<file path="src/rtl/restoring_divider_4bit.sv">
// Sequential 4-bit unsigned restoring divider: one quotient bit per clock,
// four iterations per operation, with a divide-by-zero short path.
module restoring_divider_4bit (
  input  logic       clk,
  input  logic       rst_n,
  input  logic       start,
  input  logic [3:0] dividend,
  input  logic [3:0] divisor,
  output logic [3:0] quotient,
  output logic [3:0] remainder,
  output logic       busy,
  output logic       done,
  output logic       div_zero
);

  typedef enum logic [1:0] {
    IDLE = 2'd0,
    CALC = 2'd1,
    DONE = 2'd2
  } state_t;

  state_t      state_r;
  state_t      state_s;
  logic [3:0]  d_r;
  logic [3:0]  v_r;
  // Partial remainder stays below the divisor, so its fifth bit is always
  // zero and only the low four bits are stored.
  logic [3:0]  r_r;
  // Only three quotient bits are kept; the fourth joins them on the final load.
  logic [2:0]  q_r;
  logic [1:0]  cnt_r;
  logic [3:0]  quotient_r;
  logic [3:0]  remainder_r;
  logic        div_zero_r;
  logic [4:0]  trial_s;
  logic [3:0]  r_next_s;
  logic        q_bit_s;

  // Trial subtraction and restore decision for the current iteration.
  always_comb begin
    trial_s  = {r_r, d_r[3]} - {1'b0, v_r};
    r_next_s = 4'd0;
    q_bit_s  = 1'b0;
    if (!trial_s[4]) begin
      r_next_s = trial_s[3:0];
      q_bit_s  = 1'b1;
    end else begin
      r_next_s = {r_r[2:0], d_r[3]};
      q_bit_s  = 1'b0;
    end
  end

  // State register.
  always_ff @(posedge clk) begin
    if (!rst_n) begin
      state_r <= IDLE;
    end else begin
      state_r <= state_s;
    end
  end

  // Next-state logic.
  always_comb begin
    state_s = state_r;
    case (state_r)
      IDLE: begin
        if (start) begin
          state_s = (divisor == 4'd0) ? DONE : CALC;
        end else begin
          state_s = IDLE;
        end
      end
      CALC: begin
        if (cnt_r == 2'd3) begin
          state_s = DONE;
        end else begin
          state_s = CALC;
        end
      end
      DONE:    state_s = IDLE;
      default: state_s = IDLE;
    endcase
  end

  // Working registers and result registers; results load only on DONE entry.
  always_ff @(posedge clk) begin
    if (!rst_n) begin
      d_r         <= 4'd0;
      v_r         <= 4'd0;
      r_r         <= 4'd0;
      q_r         <= 3'd0;
      cnt_r       <= 2'd0;
      quotient_r  <= 4'd0;
      remainder_r <= 4'd0;
      div_zero_r  <= 1'b0;
    end else begin
      case (state_r)
        IDLE: begin
          if (start) begin
            d_r   <= dividend;
            v_r   <= divisor;
            r_r   <= 4'd0;
            q_r   <= 3'd0;
            cnt_r <= 2'd0;
            if (divisor == 4'd0) begin
              quotient_r  <= 4'hF;
              remainder_r <= dividend;
              div_zero_r  <= 1'b1;
            end
          end
        end
        CALC: begin
          r_r   <= r_next_s;
          q_r   <= {q_r[1:0], q_bit_s};
          d_r   <= {d_r[2:0], 1'b0};
          cnt_r <= cnt_r + 2'd1;
          if (cnt_r == 2'd3) begin
            quotient_r  <= {q_r, q_bit_s};
            remainder_r <= r_next_s;
            div_zero_r  <= 1'b0;
          end
        end
        default: begin
          d_r <= d_r;
        end
      endcase
    end
  end

  // Output decode from registered state only.
  always_comb begin
    busy      = (state_r == CALC);
    done      = (state_r == DONE);
    quotient  = quotient_r;
    remainder = remainder_r;
    div_zero  = div_zero_r;
  end

endmodule

</file>
<file path="config.mk">
export PLATFORM = ihp-sg13g2
export DESIGN_NAME = restoring_divider_4bit
export DESIGN_NICKNAME = d
export VERILOG_FILES = /design/src/rtl/restoring_divider_4bit.sv
export SDC_FILE = /design/constraint.sdc
export NUM_CORES = 1
export LEC_CHECK = 0
export BUFFER_PORTS_ARGS = -buffer_cell sg13g2_buf_4
export CAP_MARGIN = 25
export CORE_MARGIN = 17
export CORE_UTILIZATION = 30
export CTS_CLUSTER_SIZE = 6
export DETAILED_ROUTE_END_ITERATION = 10
export PLACE_DENSITY = 0.45
export RECOVER_POWER = 100
export SLEW_MARGIN = 20
export SYNTH_ARGS = -nofsm -noshare
export SYNTH_HDL_FRONTEND = slang
export SYNTH_SLANG_ARGS = --single-unit
</file>
<file path="constraint.sdc">
create_clock -name clk -period 2.1 [get_ports clk]
set_input_delay 0.21 -clock clk [delete_from_list [all_inputs] [get_ports clk]]
set_output_delay 0.21 -clock clk [all_outputs]
set_load 0.01 [all_outputs]
</file>
==> out/metrics.cfg, run 1 <==
[setup_path]
rr_worst_depth = 7
critPathRequiredTime_ns = 2.17
end_kind = flop
path_class = flop to flop
cp-endpoint = remainder[1]
crit_path_start_kind = flop
reg2reg_to = remainder[1]
arrival_ns = 1.63
crit_fanout = 4
r2r_slack_ns = 0.53
worstSetupStartpoint = r_r[1]
r2r-start = r_r[1]

[cts]
cts_tree = built
numCtsBuffers = 5
clk_latency_ns = 0.19
h-tree-depth = 2
ctsHoldBuffers = 0
cts_sinks = 28
cts_setup_buffers = 0
clkTransAtPathRegs_ns = 0.05
cts-root-buf = buf_4
cts_resized = 0
clk_path_buf_depth = 2

[layout]
area_delta_synth_final_pct = 20.34
multi_input_area_mm2 = 0.001161
ff_latch_area_mm2 = 0.001372
stdcell_count = 224
nFillCells = 573
layout_common_cells = dfrbpq_1, tiehi, o21ai_1
fin_nets = 237
drive_gt1_frac = 0.07589
diodes = 0

[routing]
wirelength_mm = 5.292
postRouteAntennaNets = 0
viasPerCell = 5.603
wl_per_cell_um = 23.63
firstDrtPassIters = 4
route.detailed.drc = 0
vias = 1255
drtIter0Drc = 44

[synthesis]
synth_area_per_cell_um2 = 15.67
synthDistinctLibCells = 28
synth_cells = 169
yosysWarnings = 1
synth_area_mm2 = 0.002649
ys_ff_latch = 28
ys_seq_area_frac = 0.5178

[global_routing]
grt_first_pass_wirelength_mm = 8.755
grt_use_total = 0.04931
grt_util_metal4 = 0.001450
metal2_usage = 0.1241
grt_max_degree = 9
antenna_found_initial = 0
grt_pass1_vias = 1359
grt_busiest_layer = Metal2
use_metal3 = 0.07733
overflow = 0

[floorplanning]
die_width_um = 128.0
ioPinCount = 22
core.rowCount = 24
die_h_um = 128.0
coreArea_mm2 = 0.008491
start_util = 0.3120
taps = 0
die_area_mm2 = 0.01638

[sta]
period_needed_ns = 1.567
timing.fmax_mhz = 638.0
slew_violations = 0
fanout_violations = 0
slew_headroom = 0.8468
skew_ns = 0.002545
period_share = 0.7464
final-setup-viol-count = 0
holdWs_ns = 0.1839
tns_ns = 0
worst_pin_slew_ns = 0.3842
rsz0062_at_grt = no
final_hold_viol_count = 0

[power]
swShare = 0.1765
pwr-share-comb = 0.102
seq_power_share = 0.710
pwr_density_cell_mw_per_mm2 = 334.8
p_clk_frac = 0.188
totalPowerFinal_mw = 1.067
leakage_nw = 335.8
power.switching_uw = 188.4
vdd_drop_max_uv = 1913
intPower_uw = 878.6

[status]
outcome = finished, final reports clean

[place]
gp_congestion = 0.4566
placed_cells = 219
dpl.hpwl_mm = 4.252
port_buffers = 21

[hold_path]
hp-class = primary input to flop
worstHoldStart = divisor[3]

[run]
max-cap-violations = 0

==> worst min path at each step <==
stage                    to  depth (start not counted)
2_1_floorplan        d_r[0]                          2
3_3_place_gp   remainder[3]                          2
3_5_place_dp   remainder[3]                          2
4_1_cts              v_r[3]                          3
5_1_grt              v_r[2]                          3
6_report             v_r[3]                          3
==> area by class of cell <==
type,count,area share
clock buffer,5,0.02277
sequential,28,0.4303
timing repair buffer,29,0.1070
multi-input combinational,127,0.3643
tie,28,0.06375
inverter,7,0.01195
==> kinds of logic after synthesis <==
kind of cell | after synthesis | synth area share
AO/OA/AOI/OAI | 51 | 0.1883
XOR/XNOR | 5 | 0.02740
buffers and inverters | 13 | 0.03630
flip-flops | 28 | 0.5178
other | 1 | 0.002740
AND/OR/NAND/NOR | 71 | 0.2274
==> cell usage after synthesis <==
master	count	area, um2
a21oi_2	1	14.52
nor2b_2	1	12.70
inv_2	2	14.52
a21o_1	2	25.40
nor3_1	8	72.58
buf_4	1	14.52
and2_1	2	18.14
a221oi_1	3	43.55
inv_1	5	27.22
a22oi_1	4	43.39
o21ai_1	24	217.7
a21oi_1	17	154.2
buf_1	3	21.77
buf_2	2	18.14
nor2b_1	3	27.22
xnor2_1	3	43.55
nand2b_1	7	63.50
dfrbpq_1	28	1372
tiehi	1	7.258
nand2_2	2	21.77
nand3b_1	2	25.40
nand3_1	6	54.43
nand2_1	14	101.6
xor2_1	2	29.03
and3_1	1	12.70
nand4_1	1	10.89
nor2_1	22	159.7
nor4_1	2	21.77
==> power groups by stage <==
stage	clock [mW]	combinational, mW	sequential (mW)
6_report	0.201	0.109	0.758
5_1_grt	0.230	0.125	0.759
4_1_cts	0.213	0.112	0.758
3_5_place_dp	0	0.111	0.769
3_3_place_gp	0	0.112	0.769
2_1_floorplan	0	0.0743	0.765
==> flip-flops by register name, indices dropped and copies added, names as in the netlist <==
signal,cells
remainder,4
r_r,4
d_r,4
quotient,4
v_r,4
state_r,2
q_r,3
cnt_r,2
div_zero,1
==> worst max-delay path: stages (launching register included) <==
cell      delay, ns
dfrbpq_1       0.22
inv_1          0.08
a221oi_1       0.28
a21oi_1        0.17
nand3b_1       0.18
and3_1         0.14
a221oi_1       0.26
a21oi_1        0.11
==> per-stage QoR <==
stage	util	setup slack [ns]	area, um2
detailed placement	0.3714	0.5475	3153
CTS	0.3799	0.5307	3226
global route	0.3754	0.3201	3188
finish	0.3754	0.5326	3188
floorplan	-	0.8215	2845
global placement	0.3714	0.5751	3153
==> metal layers <==
layer,vias up,wire length [um]
Metal4,0,41
Metal5,-,0
Metal3,10,2351
Metal2,553,2899
Metal1,692,-
(Power assumes the default switching activity.)
==> run 2, diff against run 1 <==
- PLACE_DENSITY: 0.45 -> 0.46
- clock period: 2.1 -> 1.26 ns (I/O delays scaled with it)
==> run 2 against run 1 <==
  * The run now ends with setup timing unresolved
  * Sequential cell count is the same
  * Sequential share of layout area shrank 3.7 points
  * Combinational power grew 110%
  * Critical endpoint is now remainder[0]
  * Largest power group unchanged
==> out/metrics.cfg, run 2 (synthesized netlist as in run 1, its figures left out) <==
[routing]
firstDrtPassIters = 5  ; was 4
postRouteAntennaNets = 0  ; unchanged
wl_per_cell_um = 21.43  ; was 23.63 um
wl_metal3_mm = 2.305  ; was 2.351 mm
wl_metal4_um = 34  ; was 41 um
drt-metal2-wl_mm = 3.230  ; was 2.899 mm
wirelength_mm = 5.571  ; was 5.292 mm
route.detailed.drc = 0  ; unchanged
drtIter0Drc = 70  ; was 44
vias = 1392  ; was 1,255
viasPerCell = 5.354  ; was 5.603

[layout]
ff_latch_area_mm2 = 0.001375  ; was 0.001372 mm2
diodes = 0  ; unchanged
multi_input_area_mm2 = 0.001192  ; was 0.001161 mm2
layout.cells.most_common = buf_1
area_delta_synth_final_pct = 32.05  ; was 20.34%
fin_nets = 270  ; was 237
layout_common_cells = buf_1, tiehi, dfrbpq_1  ; was dfrbpq_1, tiehi, o21ai_1
nFillCells = 545  ; was 573
drive_gt1_frac = 0.1154  ; was 0.07589

[sta]
holdWs_ns = 0.09895  ; was 0.1839 ns
slew_violations = 0  ; unchanged
slew_headroom = 0.9246  ; was 0.8468
worst_pin_slew_ns = 0.1891  ; was 0.3842 ns
rsz0062_at_grt = yes  ; was no
fanout_violations = 0  ; unchanged
period_needed_ns = 1.324  ; was 1.567 ns
setup_slack_ns = -0.06446  ; was 0.5326 ns
final-setup-viol-count = 6  ; was 0
timing.fmax_mhz = 755.0  ; was 638.0 MHz
final_hold_viol_count = 0  ; unchanged
skew_ns = 0.005853  ; was 0.002545 ns
period_share = 1.051  ; was 0.7464

[setup_path]
path_class = flop to flop  ; unchanged
arrival_ns = 1.39  ; was 1.63 ns
crit_fanout = 4  ; unchanged
end_kind = flop  ; unchanged
critPathRequiredTime_ns = 1.33  ; was 2.17 ns
crit_path_start_kind = flop  ; unchanged

[run]
max-cap-violations = 0  ; unchanged

[cts]
h-tree-depth = 2  ; unchanged
ctsHoldBuffers = 0  ; unchanged
numCtsBuffers = 5  ; unchanged
cts-root-buf = buf_4  ; unchanged
cts_tree = built  ; unchanged
cts_sinks = 28  ; unchanged
clk_path_buf_depth = 2  ; unchanged
clkTransAtPathRegs_ns = 0.05  ; about the same
clk_latency_ns = 0.20  ; was 0.19 ns

[global_routing]
grt_use_total = 0.05045  ; was 0.04931
grt_pass1_vias = 1479  ; was 1,359
antenna_found_initial = 0  ; unchanged
grt_max_degree = 9  ; unchanged
grt_first_pass_wirelength_mm = 9.072  ; was 8.755 mm
overflow = 0  ; unchanged

[floorplanning]
coreArea_mm2 = 0.008491  ; unchanged
core.rowCount = 24  ; unchanged
die_h_um = 128.0  ; unchanged
ioPinCount = 22  ; unchanged
die_area_mm2 = 0.01638  ; unchanged
start_util = 0.3120  ; unchanged
die_width_um = 128.0  ; unchanged
taps = 0  ; unchanged

[power]
vdd_drop_max_uv = 4445  ; was 1913 uV
leakage_nw = 322.8  ; was 335.8 nW
totalPowerFinal_mw = 1.855  ; was 1.067 mW
pwr_density_cell_mw_per_mm2 = 530.4  ; was 334.8 mW/mm2

[status]
violations = setup timing
outcome = complete, but fails checks  ; was finished, final reports clean

[hold_path]
hp-class = primary input to flop  ; unchanged

[place]
port_buffers = 21  ; unchanged
gp_congestion = 0.4554  ; was 0.4566
dpl.hpwl_mm = 4.527  ; was 4.252 mm

## run 2: cell types whose count changed in the layout (fill, tap and decap cells not counted), moves of 2 or more
cell      previous run  this run
a21oi_1             18        15
a21oi_2              0         3
buf_2                0         2
nand2_2              0         2
dfrbpq_1            28        26
buf_1               11        45
nand2_1             16        14
dfrbpq_2             0         2
## run 2: worst max-delay path, stage by stage (launching register included)
cell and delay, ns:
dfrbpq_2 0.20, buf_8 0.08, nor2b_2 0.08, a221oi_1 0.09, buf_2 0.13, a21oi_2 0.07, o21ai_1 0.14, buf_1 0.11
nand3_1 0.09, xor2_1 0.12, o21ai_1 0.10
## run 2: final cells by class
class                   instances  area share
clock buffers                   8     0.02697
inverters                       7     0.01141
multi-input cells             127      0.3408
flip-flops and latches         28      0.3932
tie cells                      28     0.05809
repair buffers                 62      0.1696
## run 2: final timing paths
| check | startpoint | endpoint | slack [ns] | depth (start not counted) |
|---|---|---|---|---|
| setup / recovery | v_r[1] | remainder[0] | -0.06 | 10 |
| hold / removal | rst_n | d_r[2] | 0.1 | 3 |
| setup reg to reg | v_r[1] | remainder[0] | -0.06 | 10 |
| hold reg to reg | remainder[3] | remainder[3] | 0.30 | 2 |
## run 2: where the power goes
part | internal, mW | switching (mW) | total, mW
registers | 1.24 | 0.0155 | 1.26
clock network | 0.174 | 0.196 | 0.370
logic | 0.101 | 0.124 | 0.225
total | 1.52 | 0.336 | 1.86
## run 2: repair_timing
item / in CTS / in global routing
endpoints found under the setup margin: 8 / 10
pin swaps: 6 / 8
resized for setup: 6 / 1
setup buffers: 3 / 2
## run 2: through the flow
| step | instances | util | instance area (um2) | setup TNS, ns | worst slack (ns) |
|---|---|---|---|---|---|
| final | 260 | 0.4120 | 3498 | -0.3353 | -0.06446 |
| after global routing | 260 | 0.4120 | 3498 | -1.140 | -0.1736 |
| after CTS | 259 | 0.4132 | 3509 | -0.4583 | -0.09644 |
| after detailed placement | 248 | 0.3968 | 3369 | -0.5211 | -0.1054 |
| after global placement | 248 | 0.3968 | 3369 | -0.1868 | -0.05092 |
| after floorplan | 196 | - | 2849 | -0.04158 | -0.01219 |
## run 2: layer usage
| layer | up-vias | GRT usage | share of wire |
|---|---|---|---|
| Metal1 | 761 | - | - |
| Metal2 | 616 | 0.1328 | 0.58 |
| Metal3 | 15 | 0.07578 | 0.41 |
| Metal4 | 0 | 0 | 0.0061 |
| Metal5 | - | 0 | 0 |
==> run 3, diff against run 2 <==
- RECOVER_POWER: 100 -> unset
==> run 3 against run 2 <==
  * Register-to-register slack about the same
  * First-iteration DRC count down 2.9%
  * Cell area up 0.99%
  * Setup slack about the same
  * Critical path depth unchanged
  * Power up 0.21%
  * The flow still finishes with violations (setup timing)
  * Wire length up 0.18%
==> out/metrics.cfg, run 3 (synthesized netlist as in run 1, its figures left out) <==
[routing]
viasPerCell = 5.327  ; was 5.354
firstDrtPassIters = 4  ; was 5
wirelength_mm = 5.581  ; was 5.571 mm
postRouteAntennaNets = 0  ; unchanged
wl_metal3_mm = 2.288  ; was 2.305 mm
vias = 1385  ; was 1,392
route.detailed.drc = 0  ; unchanged
drtIter0Drc = 68  ; was 70
drt-metal2-wl_mm = 3.251  ; was 3.230 mm
wl_per_cell_um = 21.47  ; was 21.43 um
wl_metal4_um = 41  ; was 34 um

[cts]
clk_path_buf_depth = 2  ; unchanged
clkTransAtPathRegs_ns = 0.05  ; about the same
cts-root-buf = buf_4  ; unchanged
cts_tree = built  ; unchanged
ctsHoldBuffers = 0  ; unchanged
cts_sinks = 28  ; unchanged
clk_latency_ns = 0.20  ; about the same
numCtsBuffers = 5  ; unchanged
h-tree-depth = 2  ; unchanged

[place]
gp_congestion = 0.4554  ; unchanged
pre_cts_slack_ns = -0.1054  ; unchanged
dpl.hpwl_mm = 4.527  ; unchanged
port_buffers = 21  ; unchanged

[layout]
diodes = 0  ; unchanged
fin_nets = 270  ; unchanged
layout.cells.most_common = buf_1  ; unchanged
drive_gt1_frac = 0.1615  ; was 0.1154
nFillCells = 541  ; was 545
area_delta_synth_final_pct = 33.36  ; was 32.05%
layout_common_cells = buf_1, tiehi, buf_4, dfrbpq_1, o21ai_1  ; was buf_1, tiehi, dfrbpq_1

[status]
violations = setup timing  ; unchanged
outcome = complete, but fails checks  ; unchanged

[power]
pwr-share-comb = 0.123  ; was 0.121
vdd_drop_max_uv = 4448  ; was 4445 uV
intPower_mw = 1.522  ; was 1.520 mW
seq_power_share = 0.678  ; was 0.679
swShare = 0.1813  ; was 0.1808
leakage_nw = 323.2  ; was 322.8 nW
pwr_density_cell_mw_per_mm2 = 526.3  ; was 530.4 mW/mm2
power.switching_uw = 337.1  ; was 335.5 uW
p_clk_frac = 0.199  ; was 0.200

[global_routing]
grt_first_pass_wirelength_mm = 9.072  ; unchanged
antenna_found_initial = 0  ; unchanged
grt_max_degree = 9  ; unchanged
overflow = 0  ; unchanged
grt_pass1_vias = 1479  ; unchanged
grt_use_total = 0.05045  ; unchanged

[floorplanning]
coreArea_mm2 = 0.008491  ; unchanged
core.rowCount = 24  ; unchanged
ioPinCount = 22  ; unchanged
die_width_um = 128.0  ; unchanged
taps = 0  ; unchanged
start_util = 0.3120  ; unchanged
die_h_um = 128.0  ; unchanged
die_area_mm2 = 0.01638  ; unchanged

[sta]
slew_headroom = 0.9246  ; about the same
final-setup-viol-count = 6  ; unchanged
worst_pin_slew_ns = 0.1892  ; was 0.1891 ns
setup_slack_ns = -0.06485  ; was -0.06446 ns
rsz0062_at_grt = yes  ; unchanged
slew_violations = 0  ; unchanged
period_needed_ns = 1.325  ; was 1.324 ns
fanout_violations = 0  ; unchanged
final_hold_viol_count = 0  ; unchanged
timing.fmax_mhz = 754.8  ; was 755.0 MHz
skew_ns = 0.005741  ; was 0.005853 ns
tns_ns = -0.3375  ; was -0.3353 ns
period_share = 1.051  ; about the same

[setup_path]
arrival_ns = 1.39  ; about the same
crit_fanout = 4  ; unchanged
path_class = flop to flop  ; unchanged
rr_worst_depth = 10  ; unchanged
path_cells = buf_8 -> nor2b_2 -> a221oi_1 -> buf_2 -> a21oi_2 -> o21ai_1 -> buf_1 -> nand3_1 -> xor2_1 -> o21ai_1  ; unchanged
critPathSlowestCell = dfrbpq_2  ; unchanged
reg2reg_to = remainder[0]  ; unchanged
r2r_slack_ns = -0.06  ; about the same
r2r-start = v_r[1]  ; unchanged
timing.critical_path.mode_cell = o21ai_1  ; unchanged
end_kind = flop  ; unchanged
critPathRequiredTime_ns = 1.33  ; about the same
critPathMaxStageDelay_ns = 0.20  ; about the same
crit_path_start_kind = flop  ; unchanged

[hold_path]
hp-class = primary input to flop  ; unchanged
worstHoldEndpoint = d_r[2]  ; unchanged
whs_path_depth = 3  ; unchanged
worstHoldStart = rst_n  ; unchanged

[run]
max-cap-violations = 0  ; unchanged

-- run 3: cell count changes in the layout (fill, tap and decap cells not counted), sizes merged --
cell,before,now
buf,64,70
dlygate4sd2,6,0
-- run 3: metrics by stage --
step	instances	hold slack (ns)	power [mW]	util	instance area [um2]
finish	260	0.1018	1.859	0.4160	3533
global route	260	0.09181	1.934	0.4160	3533
CTS	259	0.09332	1.864	0.4132	3509
detailed placement	248	0.2985	1.491	0.3968	3369
global placement	248	0.2931	1.488	0.3968	3369
floorplan	196	0.2312	1.400	-	2849
-- run 3: what timing repair did --
item / CTS / global route
setup endpoints to repair: 8 / 10
pin swaps: 6 / 8
hold endpoints to repair: 0 / 0
setup buffers: 3 / 2
gates resized for setup: 6 / 1
-- run 3: power groups by stage --
stage / clock network (mW) / registers (mW) / logic (mW)
2_1_floorplan: 0 / 1.28 / 0.124
3_3_place_gp: 0 / 1.28 / 0.211
4_1_cts: 0.381 / 1.26 / 0.223
5_1_grt: 0.413 / 1.26 / 0.259
6_report: 0.371 / 1.26 / 0.228
3_5_place_dp: 0 / 1.28 / 0.213
-- run 3: critical path, delay by kind of cell, from the launching register on --
kind / cells / cell delay, ns
AOI/OAI and AO/OA: 4 / 0.40
xor gates and xnor gates: 1 / 0.12
buffers and inverters: 3 / 0.32
DFF: 1 / 0.20
and+or+nand+nor: 2 / 0.17
-- run 3: worst max path at each step --
stage	startpoint	to	slack (ns)
global route	v_r[1]	remainder[2]	-0.17
global placement	v_r[1]	remainder[1]	-0.05
floorplan	v_r[1]	r_r[1]	-0.01
detailed placement	v_r[1]	remainder[2]	-0.11
CTS	v_r[1]	remainder[2]	-0.1
finish	v_r[1]	remainder[0]	-0.06
-- run 3: final cells by class --
type / instances / area (um2) / share of cell area
Tie cell: 28 / 203.2 / 0.05752
Timing Repair Buffer: 62 / 622.3 / 0.1762
Multi-Input combinational cell: 127 / 1196 / 0.3385
Inverter: 7 / 41.73 / 0.01181
Sequential cell: 28 / 1375 / 0.3893
Clock buffer: 8 / 94.35 / 0.02671
-- run 3: metal layers --
metal	share of wire	up-vias	GRT usage
Metal1	-	761	-
Metal2	0.58	610	0.1328
Metal3	0.41	14	0.07578
Metal4	0.0073	0	0
Metal5	0	-	0
